--- config.mk ---
export PLATFORM = ihp-sg13g2
export DESIGN_NAME = interrupt_control_unit
export DESIGN_NICKNAME = d
export VERILOG_FILES = /design/src/rtl/interrupt_control_unit_pkg.sv /design/src/rtl/int_pending_latch.sv /design/src/rtl/interrupt_control_unit.sv
export SDC_FILE = /design/constraint.sdc
export NUM_CORES = 1
export LEC_CHECK = 0
export BUFFER_PORTS_ARGS = -buffer_cell sg13g2_buf_2
export CORE_MARGIN = 20
export CORE_UTILIZATION = 45
export CTS_BUF_LIST = sg13g2_buf_2 sg13g2_buf_4 sg13g2_buf_8
export CTS_CLUSTER_SIZE = 7
export DETAILED_ROUTE_END_ITERATION = 8
export GPL_TIMING_DRIVEN = 1
export HOLD_SLACK_MARGIN = 0.03
export PLACE_DENSITY = 0.76
export REMOVE_ABC_BUFFERS = 1
export SKIP_LAST_GASP = 1
export SYNTH_ARGS = -nofsm -noshare
export SYNTH_HDL_FRONTEND = slang
export SYNTH_SLANG_ARGS = --single-unit
--- constraint.sdc ---
create_clock -name clk -period 1.84 [get_ports clk]
set_input_delay 0.46 -clock clk [delete_from_list [all_inputs] [get_ports clk]]
set_output_delay 0.46 -clock clk [all_outputs]
set_load 0.01 [all_outputs]
--- src/rtl/interrupt_control_unit_pkg.sv ---
// Shared definitions for the interrupt control unit: ALU codes, FSM state encoding, vector default.
// Latency: n/a (definitions only).
// Backpressure: n/a (definitions only).
package interrupt_control_unit_pkg;

    // ALU function codes the ICU drives while it owns the control bundle.
    localparam logic [3:0] ALU_PASS_OP2 = 4'b0100;
    localparam logic [3:0] ALU_NOP      = 4'b0000;

    // Data-memory address of the ISR vector high word; low word follows it.
    localparam int INT_VEC_ADDR = 0;

    typedef enum logic [2:0] {
        ST_IDLE     = 3'd0,
        ST_DRAIN    = 3'd1,
        ST_PUSH_HI  = 3'd2,
        ST_PUSH_LO  = 3'd3,
        ST_PUSH_FLG = 3'd4,
        ST_RD_HI    = 3'd5,
        ST_RD_LO    = 3'd6,
        ST_JUMP     = 3'd7
    } icu_state_e;

    function automatic logic is_push_state(input icu_state_e s);
        return (s == ST_PUSH_HI) || (s == ST_PUSH_LO) || (s == ST_PUSH_FLG);
    endfunction

endpackage

--- src/rtl/int_pending_latch.sv ---
// Rising-edge detector on the interrupt request with a one-deep pending flag.
// Latency: pending rises on the clock edge that samples the 0->1 transition of i_req.
// Backpressure: none; a new edge coinciding with i_clr keeps the flag set, extra edges merge.
//
// Ports:
//   clk, rst_n   clock, asynchronous active-low reset
//   i_req        raw interrupt request level
//   i_clr        consume the pending request (FSM leaves IDLE)
//   o_pending    a request is waiting to be serviced
module int_pending_latch (
    input  logic clk,
    input  logic rst_n,
    input  logic i_req,
    input  logic i_clr,
    output logic o_pending
);

    logic r_req_d;
    logic r_pending;
    logic w_edge;

    assign w_edge    = i_req & ~r_req_d;
    assign o_pending = r_pending;

    always_ff @(posedge clk or negedge rst_n) begin
        if (!rst_n) begin
            r_req_d   <= 1'b0;
            r_pending <= 1'b0;
        end else begin
            r_req_d   <= i_req;
            // Set dominates clear so an edge landing on the consume cycle is not lost.
            r_pending <= w_edge | (r_pending & ~i_clr);
        end
    end

endmodule

--- src/rtl/interrupt_control_unit.sv ---
// Interrupt controller: freezes fetch, drains, pushes PC/flags, fetches the ISR vector, branches.
// Latency: JUMP is reached 6+DRAIN_CYCLES cycles after the request edge is sampled (no stalls).
// Backpressure: i_stall holds state and captured data and suppresses all side-effect strobes.
//
// Ports:
//   clk, rst_n          clock, asynchronous active-low reset
//   i_int_req           interrupt request (rising edge = request)
//   i_stall             pipeline/memory stall
//   i_pc_in             PC of the next unexecuted instruction
//   i_flags_in          condition flags {C,N,Z}
//   i_mem_rdata         data-memory read data, valid the cycle after o_dmr
//   o_int_flag          ICU owns the decode control bundle
//   o_freeze_fetch      hold PC/fetch, inject NOPs
//   o_stack_operation   address memory via SP
//   o_push_pop          1 = push
//   o_write_sp          SP update strobe
//   o_dmw / o_dmr       data-memory write / read strobes
//   o_alu_function      pass-operand-2 during pushes
//   o_push_data         word written on push
//   o_mem_addr          vector address (valid with o_dmr)
//   o_branch            one-cycle redirect strobe
//   o_target_pc         ISR address (valid with o_branch)
//   o_int_ack           one-cycle dispatch pulse
module interrupt_control_unit
    import interrupt_control_unit_pkg::*;
#(
    parameter int PC_WIDTH     = 32,
    parameter int DATA_WIDTH   = 16,
    parameter int FLAG_WIDTH   = 3,
    parameter int DRAIN_CYCLES = 3,
    parameter int VEC_ADDR     = INT_VEC_ADDR
) (
    input  logic                  clk,
    input  logic                  rst_n,
    input  logic                  i_int_req,
    input  logic                  i_stall,
    input  logic [PC_WIDTH-1:0]   i_pc_in,
    input  logic [FLAG_WIDTH-1:0] i_flags_in,
    input  logic [DATA_WIDTH-1:0] i_mem_rdata,
    output logic                  o_int_flag,
    output logic                  o_freeze_fetch,
    output logic                  o_stack_operation,
    output logic                  o_push_pop,
    output logic                  o_write_sp,
    output logic                  o_dmw,
    output logic                  o_dmr,
    output logic [3:0]            o_alu_function,
    output logic [DATA_WIDTH-1:0] o_push_data,
    output logic [PC_WIDTH-1:0]   o_mem_addr,
    output logic                  o_branch,
    output logic [PC_WIDTH-1:0]   o_target_pc,
    output logic                  o_int_ack
);

    localparam logic [2:0] LP_CNT_INIT = 3'(DRAIN_CYCLES - 1);

    icu_state_e            r_state;
    icu_state_e            w_state_nxt;
    logic [2:0]            r_cnt;
    logic [2:0]            w_cnt_nxt;
    logic [PC_WIDTH-1:0]   r_pc;
    logic [FLAG_WIDTH-1:0] r_flags;
    logic [DATA_WIDTH-1:0] r_vec_hi;
    logic                  w_pending;
    logic                  w_pend_clr;
    logic                  w_run;
    logic                  w_take;

    assign w_run  = ~i_stall;
    assign w_take = w_run && (r_state == ST_IDLE) && w_pending;

    int_pending_latch u_pending (
        .clk       (clk),
        .rst_n     (rst_n),
        .i_req     (i_int_req),
        .i_clr     (w_pend_clr),
        .o_pending (w_pending)
    );

    always_ff @(posedge clk or negedge rst_n) begin
        if (!rst_n) begin
            r_state  <= ST_IDLE;
            r_cnt    <= 3'd0;
            r_pc     <= '0;
            r_flags  <= '0;
            r_vec_hi <= '0;
        end else begin
            r_state <= w_state_nxt;
            r_cnt   <= w_cnt_nxt;
            if (w_take) begin
                r_pc    <= i_pc_in;
                r_flags <= i_flags_in;
            end
            // Read data for the RD_HI access is on the bus during RD_LO; a stalled
            // memory keeps it there, so only the unstalled cycle captures it.
            if (w_run && (r_state == ST_RD_LO)) begin
                r_vec_hi <= i_mem_rdata;
            end
        end
    end

    always_comb begin
        w_state_nxt = r_state;
        w_cnt_nxt   = r_cnt;
        w_pend_clr  = 1'b0;
        if (w_run) begin
            case (r_state)
                ST_IDLE: begin
                    if (w_pending) begin
                        w_state_nxt = ST_DRAIN;
                        w_cnt_nxt   = LP_CNT_INIT;
                        w_pend_clr  = 1'b1;
                    end
                end
                ST_DRAIN: begin
                    if (r_cnt == 3'd0) begin
                        w_state_nxt = ST_PUSH_HI;
                    end else begin
                        w_cnt_nxt = r_cnt - 3'd1;
                    end
                end
                ST_PUSH_HI:  w_state_nxt = ST_PUSH_LO;
                ST_PUSH_LO:  w_state_nxt = ST_PUSH_FLG;
                ST_PUSH_FLG: w_state_nxt = ST_RD_HI;
                ST_RD_HI:    w_state_nxt = ST_RD_LO;
                ST_RD_LO:    w_state_nxt = ST_JUMP;
                ST_JUMP:     w_state_nxt = ST_IDLE;
                default:     w_state_nxt = ST_IDLE;
            endcase
        end
    end

    // Outputs decode from the registered state so an asynchronous reset clears
    // them in the same cycle. Strobes with side effects are masked by stall.
    always_comb begin
        o_int_flag        = (r_state != ST_IDLE);
        o_freeze_fetch    = (r_state != ST_IDLE);
        o_stack_operation = 1'b0;
        o_push_pop        = 1'b0;
        o_write_sp        = 1'b0;
        o_dmw             = 1'b0;
        o_dmr             = 1'b0;
        o_alu_function    = ALU_NOP;
        o_push_data       = '0;
        o_mem_addr        = '0;
        o_branch          = 1'b0;
        o_target_pc       = '0;
        o_int_ack         = 1'b0;

        if (is_push_state(r_state)) begin
            o_stack_operation = 1'b1;
            o_push_pop        = 1'b1;
            o_write_sp        = w_run;
            o_dmw             = w_run;
            o_alu_function    = ALU_PASS_OP2;
        end

        case (r_state)
            ST_PUSH_HI:  o_push_data = r_pc[PC_WIDTH-1:DATA_WIDTH];
            ST_PUSH_LO:  o_push_data = r_pc[DATA_WIDTH-1:0];
            ST_PUSH_FLG: o_push_data = DATA_WIDTH'(r_flags);
            ST_RD_HI: begin
                o_dmr      = w_run;
                o_mem_addr = PC_WIDTH'(VEC_ADDR);
            end
            ST_RD_LO: begin
                o_dmr      = w_run;
                o_mem_addr = PC_WIDTH'(VEC_ADDR + 1);
            end
            ST_JUMP: begin
                o_branch    = w_run;
                o_int_ack   = w_run;
                o_target_pc = {r_vec_hi, i_mem_rdata};
            end
            default: ;
        endcase
    end

endmodule
==> results.rst, run 1 <==
.. list-table::
   :header-rows: 1

   * - Metric
     - Value
   * - Detailed-route DRC error count
     - 0
   * - Root buffer selected by CTS
     - sg13g2_buf_4
   * - Post-synthesis sequential area ratio
     - 0.532
   * - Cell types occupying the most area after synthesis
     - sg13g2_dfrbpq_1 53%, sg13g2_mux2_1 17%, sg13g2_buf_1 6.3%
   * - Period Utilization, post-route
     - 0.923
   * - Cell with the largest stage delay on the worst path
     - sg13g2_dfrbpq_1
   * - Sequential standard cell area
     - between 2000 and 3000 um2
   * - Average footprint of a synthesized cell
     - 18.5 um2
   * - Clock-pin transition on the worst setup and hold timing paths
     - 0.03 ns
   * - Sum of overflow across all layers after global routing
     - 0
   * - Number of search-and-repair iterations in the first detailed-routing pass
     - 4
   * - Routability congestion estimate from global placement
     - 0.565
   * - Data required time at the worst endpoint
     - 1.38 ns
   * - Actual transition at the worst max-transition pin
     - 0.425 ns
   * - End point of the critical path
     - o_target_pc[5]
   * - Relative slew slack
     - 0.830
   * - Power spent charging and discharging nets
     - 1.27 mW
   * - Starting density of the core
     - 0.469
   * - Die boundary width
     - 150 um
   * - Port bufs
     - between 100 and 150
   * - Worst hold slack
     - 0.229 ns
   * - Data arrival time of the critical path
     - approximately 1.2 ns
   * - Drt wl/cell
     - 26.1 um
   * - Total die area
     - 22,500 um2
   * - Synth Instances
     - 294
   * - Area of all placed cells without fillers
     - 6990 um2
   * - Power per standard cell area
     - 756 nW/um2
   * - Portion of total power attributed to the clock network
     - 0.192
   * - Count of routing violations after the opening detailed-route iteration
     - 66
   * - Clock tree from TritonCTS
     - done
   * - Placement Cell Area
     - 6550 um2
   * - Post-route total power
     - between 5 and 6 mW
   * - Number of levels in the clock H-tree
     - 4
   * - Max-slew violations
     - 0
   * - Worst clock skew on the final layout
     - approximately 0.0046 ns
   * - CP cell instances
     - inv_2 -> nor3_2 -> buf_2 -> buf_1 -> and2_1 -> buf_2
   * - Number of well taps
     - 0
   * - Fraction of the core area covered by cells at the end of the flow
     - 0.603
   * - Run status
     - finished with violations
   * - Leading cell type in the layout, fill and taps excluded
     - sg13g2_buf_2
   * - Floorplan core area
     - 11,600 um2
   * - Min-delay worst type
     - input pin to flop
   * - Warnings, synthesis
     - 1
   * - Cells on worst reg2reg path
     - 6
   * - Switching share of power
     - 0.241
   * - Max clock buf depth
     - 2
   * - Netlist cell types
     - 28
   * - Reg-to-Reg End
     - r_pc[21]$_DFFE_PN0P_
   * - Netlist area before placement
     - between 5000 and 6000 um2
   * - Post-CTS Hold Buffers
     - 0
   * - Flop and latch count out of synthesis
     - 59
   * - Most frequent CP cell
     - sg13g2_buf_2
   * - Worst setup startpoint
     - r_state[0]$_DFFE_PN0P_
   * - Launch point of the worst reg-to-reg path
     - r_state[0]$_DFFE_PN0P_
   * - Violated checks
     - max-fanout violations
   * - Max Clk Rate
     - 589 MHz
   * - Clk Latency, worst-skew pair
     - 0.33 ns
   * - Average via count per standard cell
     - around 5.2
   * - Critical path startpoint category
     - flop
   * - Clk sinks
     - 59
   * - Final number of setup-violating endpoints
     - 0
   * - Routed wire length
     - ~12,000 um
   * - Peak fanout along the critical path
     - 8
   * - Final count of hold timing violations
     - 0
   * - Critical path capture point type
     - primary output
   * - Stage delay of the slowest cell on the critical path
     - 0.24 ns
   * - Number of buffers added for setup after CTS
     - 0
   * - Pin count of the biggest net entering global routing
     - 17
   * - Static Leak
     - 338 nW
   * - Synth area leader
     - sg13g2_dfrbpq_1
   * - Number of max-fanout violations in the final report
     - 1
   * - Peak supply drop
     - 15,600 uV
   * - Gr usage total
     - 0.0701
   * - Antenna Violating Nets Remaining
     - 0
   * - Rows
     - 28
   * - Via count of the first global-routing pass
     - 2,443
   * - Number of fillers in the final layout
     - 601
   * - Die height
     - 150 um
   * - Global-route wire length before repair
     - 16,900 um
   * - Commonest cells after routing, fill and taps aside
     - 123 x sg13g2_buf_2, 59 x sg13g2_dfrbpq_1, 51 x sg13g2_mux2_1
   * - Total of max-cap violations
     - 0
   * - Top-Level Pins
     - ~150
   * - Fraction of synthesized cell area taken by the top area cell type
     - 0.532
   * - Synth-to-Final Area Change
     - 28.6%
   * - Internal Pwr Total
     - 4.01 mW
   * - Worst Path Class, Setup
     - flop to primary output
   * - Area of combinational cells with multiple inputs
     - between 2000 and 2500 um2
   * - NumNets Final
     - roughly 500
   * - Fraction of layout cells with a size suffix above 1
     - 0.327
   * - Unrepaired setup endpoints after global routing
     - false
   * - Antenna violations before repair
     - 0
   * - Combinational share of power
     - 0.276
   * - Minimum period implied by the final worst setup slack
     - 1.70 ns
   * - Reg-to-reg slack, setup
     - 0.43 ns
   * - Diode insertion count for antenna repair
     - 0
   * - HPWL after detailed placement
     - 9850 um
   * - Cts bufs inserted
     - 17
   * - Fraction of power consumed by sequential logic
     - 0.532
   * - Number of vias after detailed routing
     - approximately 2,300
-- critical path, delay by kind of cell, from the launching register on --
kind | cells | cell delay, ns
flip-flops | 1 | 0.24
buffers and inverters | 4 | 0.44
AND/OR/NAND/NOR | 2 | 0.22
-- power groups by stage --
stage          combinational (mW)  clock (mW)  sequential [mW]
3_3_place_gp                 1.42           0             2.81
2_1_floorplan               0.917           0             2.78
4_1_cts                      1.47        1.03             2.81
6_report                     1.46        1.01             2.81
5_1_grt                      1.60        1.09             2.85
3_5_place_dp                 1.45           0             2.83
-- area by class of cell --
| cell class | instances | area share |
|---|---|---|
| Clock inverter | 5 | 0.00390 |
| Inverter | 5 | 0.00623 |
| Multi-Input combinational cell | 174 | 0.291 |
| Timing Repair Buffer | 153 | 0.193 |
| Sequential cell | 59 | 0.414 |
| Clock buffer | 17 | 0.0561 |
| Tie cell | 34 | 0.0353 |
-- stage by stage --
stage | TNS [ns] | setup WS, ns | instances
6_report | 0 | 0.142 | 447
5_1_grt | 0 | 0.0109 | 447
4_1_cts | 0 | 0.0103 | 447
3_5_place_dp | 0 | 0.255 | 425
3_3_place_gp | 0 | 0.268 | 425
2_1_floorplan | -36.73 | -0.605 | 272
-- state kept, by name (all words and copies together), names as in the netlist --
| name | flops |
|---|---|
| r_cnt | 3 |
| r_flags | 3 |
| r_pc | 32 |
| r_state | 3 |
| r_vec_hi | 16 |
| u_pending.o_pending | 1 |
| u_pending.r_req_d | 1 |
-- logic make-up (layout without fill, tap and decap cells) --
| group | Yosys count | count (layout) | share of synthesized area |
|---|---|---|---|
| and+or+nand+nor | 91 | 91 | 0.146 |
| other | 1 | 34 | 0.00134 |
| DFF | 59 | 59 | 0.532 |
| xor gates and xnor gates | 2 | 2 | 0.00534 |
| AOI/OAI and AO/OA | 30 | 30 | 0.0518 |
| muxes | 51 | 51 | 0.170 |
| buffers and inverters | 60 | 180 | 0.0932 |
-- Yosys cell counts (all sizes together) --
master and n:
nand4 1, nor3 5, or2 1, dfrbpq 59
nand3 3, xnor2 2, nor2 4, nor4 2
mux2 51, or4 2, nor2b 3, a22oi 1
o21ai 8, a21oi 19, nand2 31, and2 37
or3 1, nand2b 1, a21o 2, inv 5
tielo 1, buf 55
-- metal layers --
layer,GRT usage,vias to the layer above,wire (um)
Metal1,-,1265,-
Metal2,0.172,999,6030
Metal3,0.114,39,5440
Metal4,0.00104,0,182
Metal5,0,-,0
-- how the worst min path moves through the flow --
stage                               from                          end  depth (start not counted)
floorplan           r_cnt[2]$_DFFE_PN0P_         r_cnt[2]$_DFFE_PN0P_                          2
global placement    r_cnt[2]$_DFFE_PN0P_         r_cnt[2]$_DFFE_PN0P_                          2
detailed placement  r_cnt[2]$_DFFE_PN0P_         r_cnt[2]$_DFFE_PN0P_                          2
CTS                            i_int_req  u_pending.r_req_d$_DFF_PN0_                          1
global route                   i_int_req  u_pending.r_req_d$_DFF_PN0_                          1
finish                         i_int_req  u_pending.r_req_d$_DFF_PN0_                          1
-- repair_timing --
action	in CTS	in global routing
resized for setup	3	3
endpoints found under the hold margin	0	0
endpoints found under the setup margin	19	37
(Power assumes the default switching activity.)
==> run 2: changes to the inputs <==
Settings changed: SETUP_SLACK_MARGIN set to 0.15, SLEW_MARGIN set to 10.
==> run 2 against run 1 <==
  * The run still ends with max-fanout violations unresolved
  * Register-to-register slack gained 0.08 ns
  * Sequential power is essentially flat
  * Non-clock buffer count grew 3
  * Routed wire length grew 0.23%
  * Global-route usage is the same
  * Combinational power grew 3%
  * Sequential cell count is the same
  * Design area grew 0.81%
  * Die area is the same
  * Critical path depth is the same
  * Critical endpoint is now o_target_pc[27]
==> results.rst, run 2 (synthesis gave the netlist of run 1 again) <==
.. list-table::
   :header-rows: 1

   * - Metric
     - Value
   * - Max Clk Rate
     - 615 MHz (was 589 MHz)
   * - Pin count of the biggest net entering global routing
     - 17 (unchanged)
   * - Root buffer selected by CTS
     - sg13g2_buf_4 (unchanged)
   * - Clk sinks
     - 59 (unchanged)
   * - Power per standard cell area
     - 755 nW/um2 (was 756 nW/um2)
   * - Sum of overflow across all layers after global routing
     - 0 (unchanged)
   * - Diode insertion count for antenna repair
     - 0 (unchanged)
   * - Critical path capture point type
     - primary output (unchanged)
   * - Average via count per standard cell
     - 5.13 (was 5.15)
   * - Run status
     - finished with violations (unchanged)
   * - Violated checks
     - max-fanout violations (unchanged)
   * - Number of well taps
     - 0 (unchanged)
   * - DP Cell Count
     - 425 (unchanged)
   * - Data arrival time of the critical path
     - 1.17 ns (was 1.24 ns)
   * - NumNets Final
     - 502 (was 499)
   * - Worst slack at placement
     - 0.255 ns (unchanged)
   * - Cts bufs inserted
     - 17 (unchanged)
   * - Max-slew violations
     - 0 (unchanged)
   * - Final count of hold timing violations
     - 0 (unchanged)
   * - Count of routing violations after the opening detailed-route iteration
     - 78 (was 66)
   * - Synth-to-Final Area Change
     - 29.6% (was 28.6%)
   * - Rows
     - 28 (unchanged)
   * - Die height
     - 150 um (unchanged)
   * - Top-Level Pins
     - 148 (unchanged)
   * - Antenna violations before repair
     - 0 (unchanged)
   * - Minimum period implied by the final worst setup slack
     - 1.63 ns (was 1.70 ns)
   * - Peak supply drop
     - 15,700 uV (was 15,600 uV)
   * - Routed wire length
     - 11,700 um (about the same)
   * - Fraction of layout cells with a size suffix above 1
     - 0.338 (was 0.327)
   * - Flip-flop count of the largest register after layout
     - 32 (unchanged)
   * - Number of search-and-repair iterations in the first detailed-routing pass
     - 4 (unchanged)
   * - Launch instance of the worst min-delay path
     - i_int_req (unchanged)
   * - Starting density of the core
     - 0.469 (unchanged)
   * - Register with the highest flop count
     - r_pc (unchanged)
   * - Final number of setup-violating endpoints
     - 0 (unchanged)
   * - Number of vias after detailed routing
     - 2,309 (was 2,303)
   * - Max clock buf depth
     - 2 (unchanged)
   * - Clock tree from TritonCTS
     - done (unchanged)
   * - Launch point of the worst reg-to-reg path
     - r_state[0]$_DFFE_PN0P_ (unchanged)
   * - Via count of the first global-routing pass
     - 2,443 (unchanged)
   * - Buffer and inverter count on the worst path
     - 4 (unchanged)
   * - CP cell instances
     - inv_8 -> nor3_2 -> buf_8 -> buf_1 -> and2_1 -> buf_2 (was inv_2 -> nor3_2 -> buf_2 -> buf_1 -> and2_1 -> buf_2)
   * - Actual transition at the worst max-transition pin
     - 0.429 ns (was 0.425 ns)
   * - Gr usage total
     - 0.0701 (unchanged)
   * - Registers with the most flip-flops
     - r_pc: 32 flops, r_vec_hi: 16 flops (unchanged)
   * - Worst setup startpoint
     - r_state[2]$_DFFE_PN0P_ (was r_state[0]$_DFFE_PN0P_)
   * - Global-route wire length before repair
     - 16,900 um (unchanged)
   * - Total of max-cap violations
     - 0 (unchanged)
   * - Floorplan core area
     - 11,600 um2 (unchanged)
   * - Stage delay of the slowest cell on the critical path
     - 0.25 ns (was 0.24 ns)
   * - Critical path startpoint category
     - flop (unchanged)
   * - Port bufs
     - 113 (unchanged)
   * - Relative slew slack
     - 0.829 (was 0.830)
   * - Antenna Violating Nets Remaining
     - 0 (unchanged)
   * - Number of levels in the clock H-tree
     - 4 (unchanged)
   * - Cell with the largest stage delay on the worst path
     - sg13g2_dfrbpq_1 (unchanged)
   * - Clock-pin transition on the worst setup and hold timing paths
     - 0.03 ns (about the same)
   * - Commonest cells after routing, fill and taps aside
     - 123 x sg13g2_buf_2, 57 x sg13g2_dfrbpq_1, 51 x sg13g2_mux2_1 (was 123 x sg13g2_buf_2, 59 x sg13g2_dfrbpq_1, 51 x sg13g2_mux2_1)
   * - Detailed-route DRC error count
     - 0 (unchanged)
   * - Worst Path Class, Setup
     - flop to primary output (unchanged)
   * - HPWL after detailed placement
     - 9850 um (unchanged)
   * - Routability congestion estimate from global placement
     - 0.565 (unchanged)
   * - Number of max-fanout violations in the final report
     - 1 (unchanged)
   * - Static Leak
     - 335 nW (was 338 nW)
   * - Kind of cell with the highest combined delay on the critical path
     - buffers and inverters (unchanged)
   * - Total die area
     - 22,500 um2 (unchanged)
   * - Unrepaired setup endpoints after global routing
     - true (was false)
   * - Worst clock skew on the final layout
     - 0.00421 ns (was 0.00465 ns)
   * - Leading cell type in the layout, fill and taps excluded
     - sg13g2_buf_2 (unchanged)
   * - Filler-free cell count of the finished design
     - 450 (was 447)
   * - Period Utilization, post-route
     - 0.883 (was 0.923)
   * - Clk Latency, worst-skew pair
     - 0.33 ns (about the same)
   * - Die boundary width
     - 150 um (unchanged)
   * - Data required time at the worst endpoint
     - 1.38 ns (about the same)
   * - Crit path setup slack, layout
     - 0.215 ns (was 0.142 ns)
   * - Min-delay worst type
     - input pin to flop (unchanged)
   * - Drt wl/cell
     - 26.0 um (was 26.1 um)
   * - Setup TNS
     - 0 ns (unchanged)
   * - Reg-to-reg slack, setup
     - 0.51 ns (was 0.43 ns)
   * - Peak fanout along the critical path
     - 8 (unchanged)
[run 2: cell types whose count changed in the layout (fill, tap and decap cells not counted), sizes merged]
cell and change:
buf +3
[run 2: worst reg2reg max path: stages, from the launching register on]
cell and delay (ns):
sg13g2_dfrbpq_2 0.21, sg13g2_buf_1 0.17, sg13g2_nor2_2 0.11, sg13g2_nand4_1 0.19, sg13g2_buf_2 0.17, sg13g2_buf_1 0.20
sg13g2_mux2_1 0.18
[run 2: final timing paths]
kind | endpoint | cells past startpoint
setup reg to reg | r_pc[21]$_DFFE_PN0P_ | 6
hold / removal | u_pending.r_req_d$_DFF_PN0_ | 1
setup / recovery | o_target_pc[27] | 6
max in group asynchronous | r_state[0]$_DFFE_PN0P_ | 3
min in group asynchronous | r_pc[10]$_DFFE_PN0P_ | 1
hold reg to reg | r_cnt[2]$_DFFE_PN0P_ | 2
[run 2: final cells by class]
class	count	area, um2
clock buffers	17	392
tie cells	34	247
inverters	5	43.5
fillers	601	4540
repair buffers	156	1400
multi-input cells	174	2040
flip-flops and latches	59	2890
clock inverters	5	27.2
[run 2: power breakdown]
part	internal, mW	switching, mW
combinational	0.800	0.700
sequential	2.58	0.223
clock	0.661	0.352
total	4.04	1.28
[run 2: through the flow]
step                      hold WS (ns)  utilization  power [mW]  cell area [um2]
after floorplan                  0.266            -        3.70             5210
after global placement           0.282        0.565        4.23             6550
after detailed placement         0.287        0.565        4.28             6550
after CTS                        0.219        0.603        5.32             6990
after global routing             0.204        0.608        5.58             7040
final                            0.229        0.608        5.32             7040
[run 2: routing by layer]
metal | routed length, um | global-route usage | share of wire
Metal3 | 5440 | 0.114 | 0.47
Metal5 | 0 | 0 | 0
Metal4 | 328 | 0.00104 | 0.028
Metal2 | 5920 | 0.172 | 0.51
[run 2: what timing repair did]
| action | in CTS | in global routing |
|---|---|---|
| hold buffers | 0 | 0 |
| setup endpoints to repair | 39 | 45 |
| gates resized for setup | 8 | 7 |
| setup buffers | 0 | 3 |
| pin swaps | 0 | 1 |
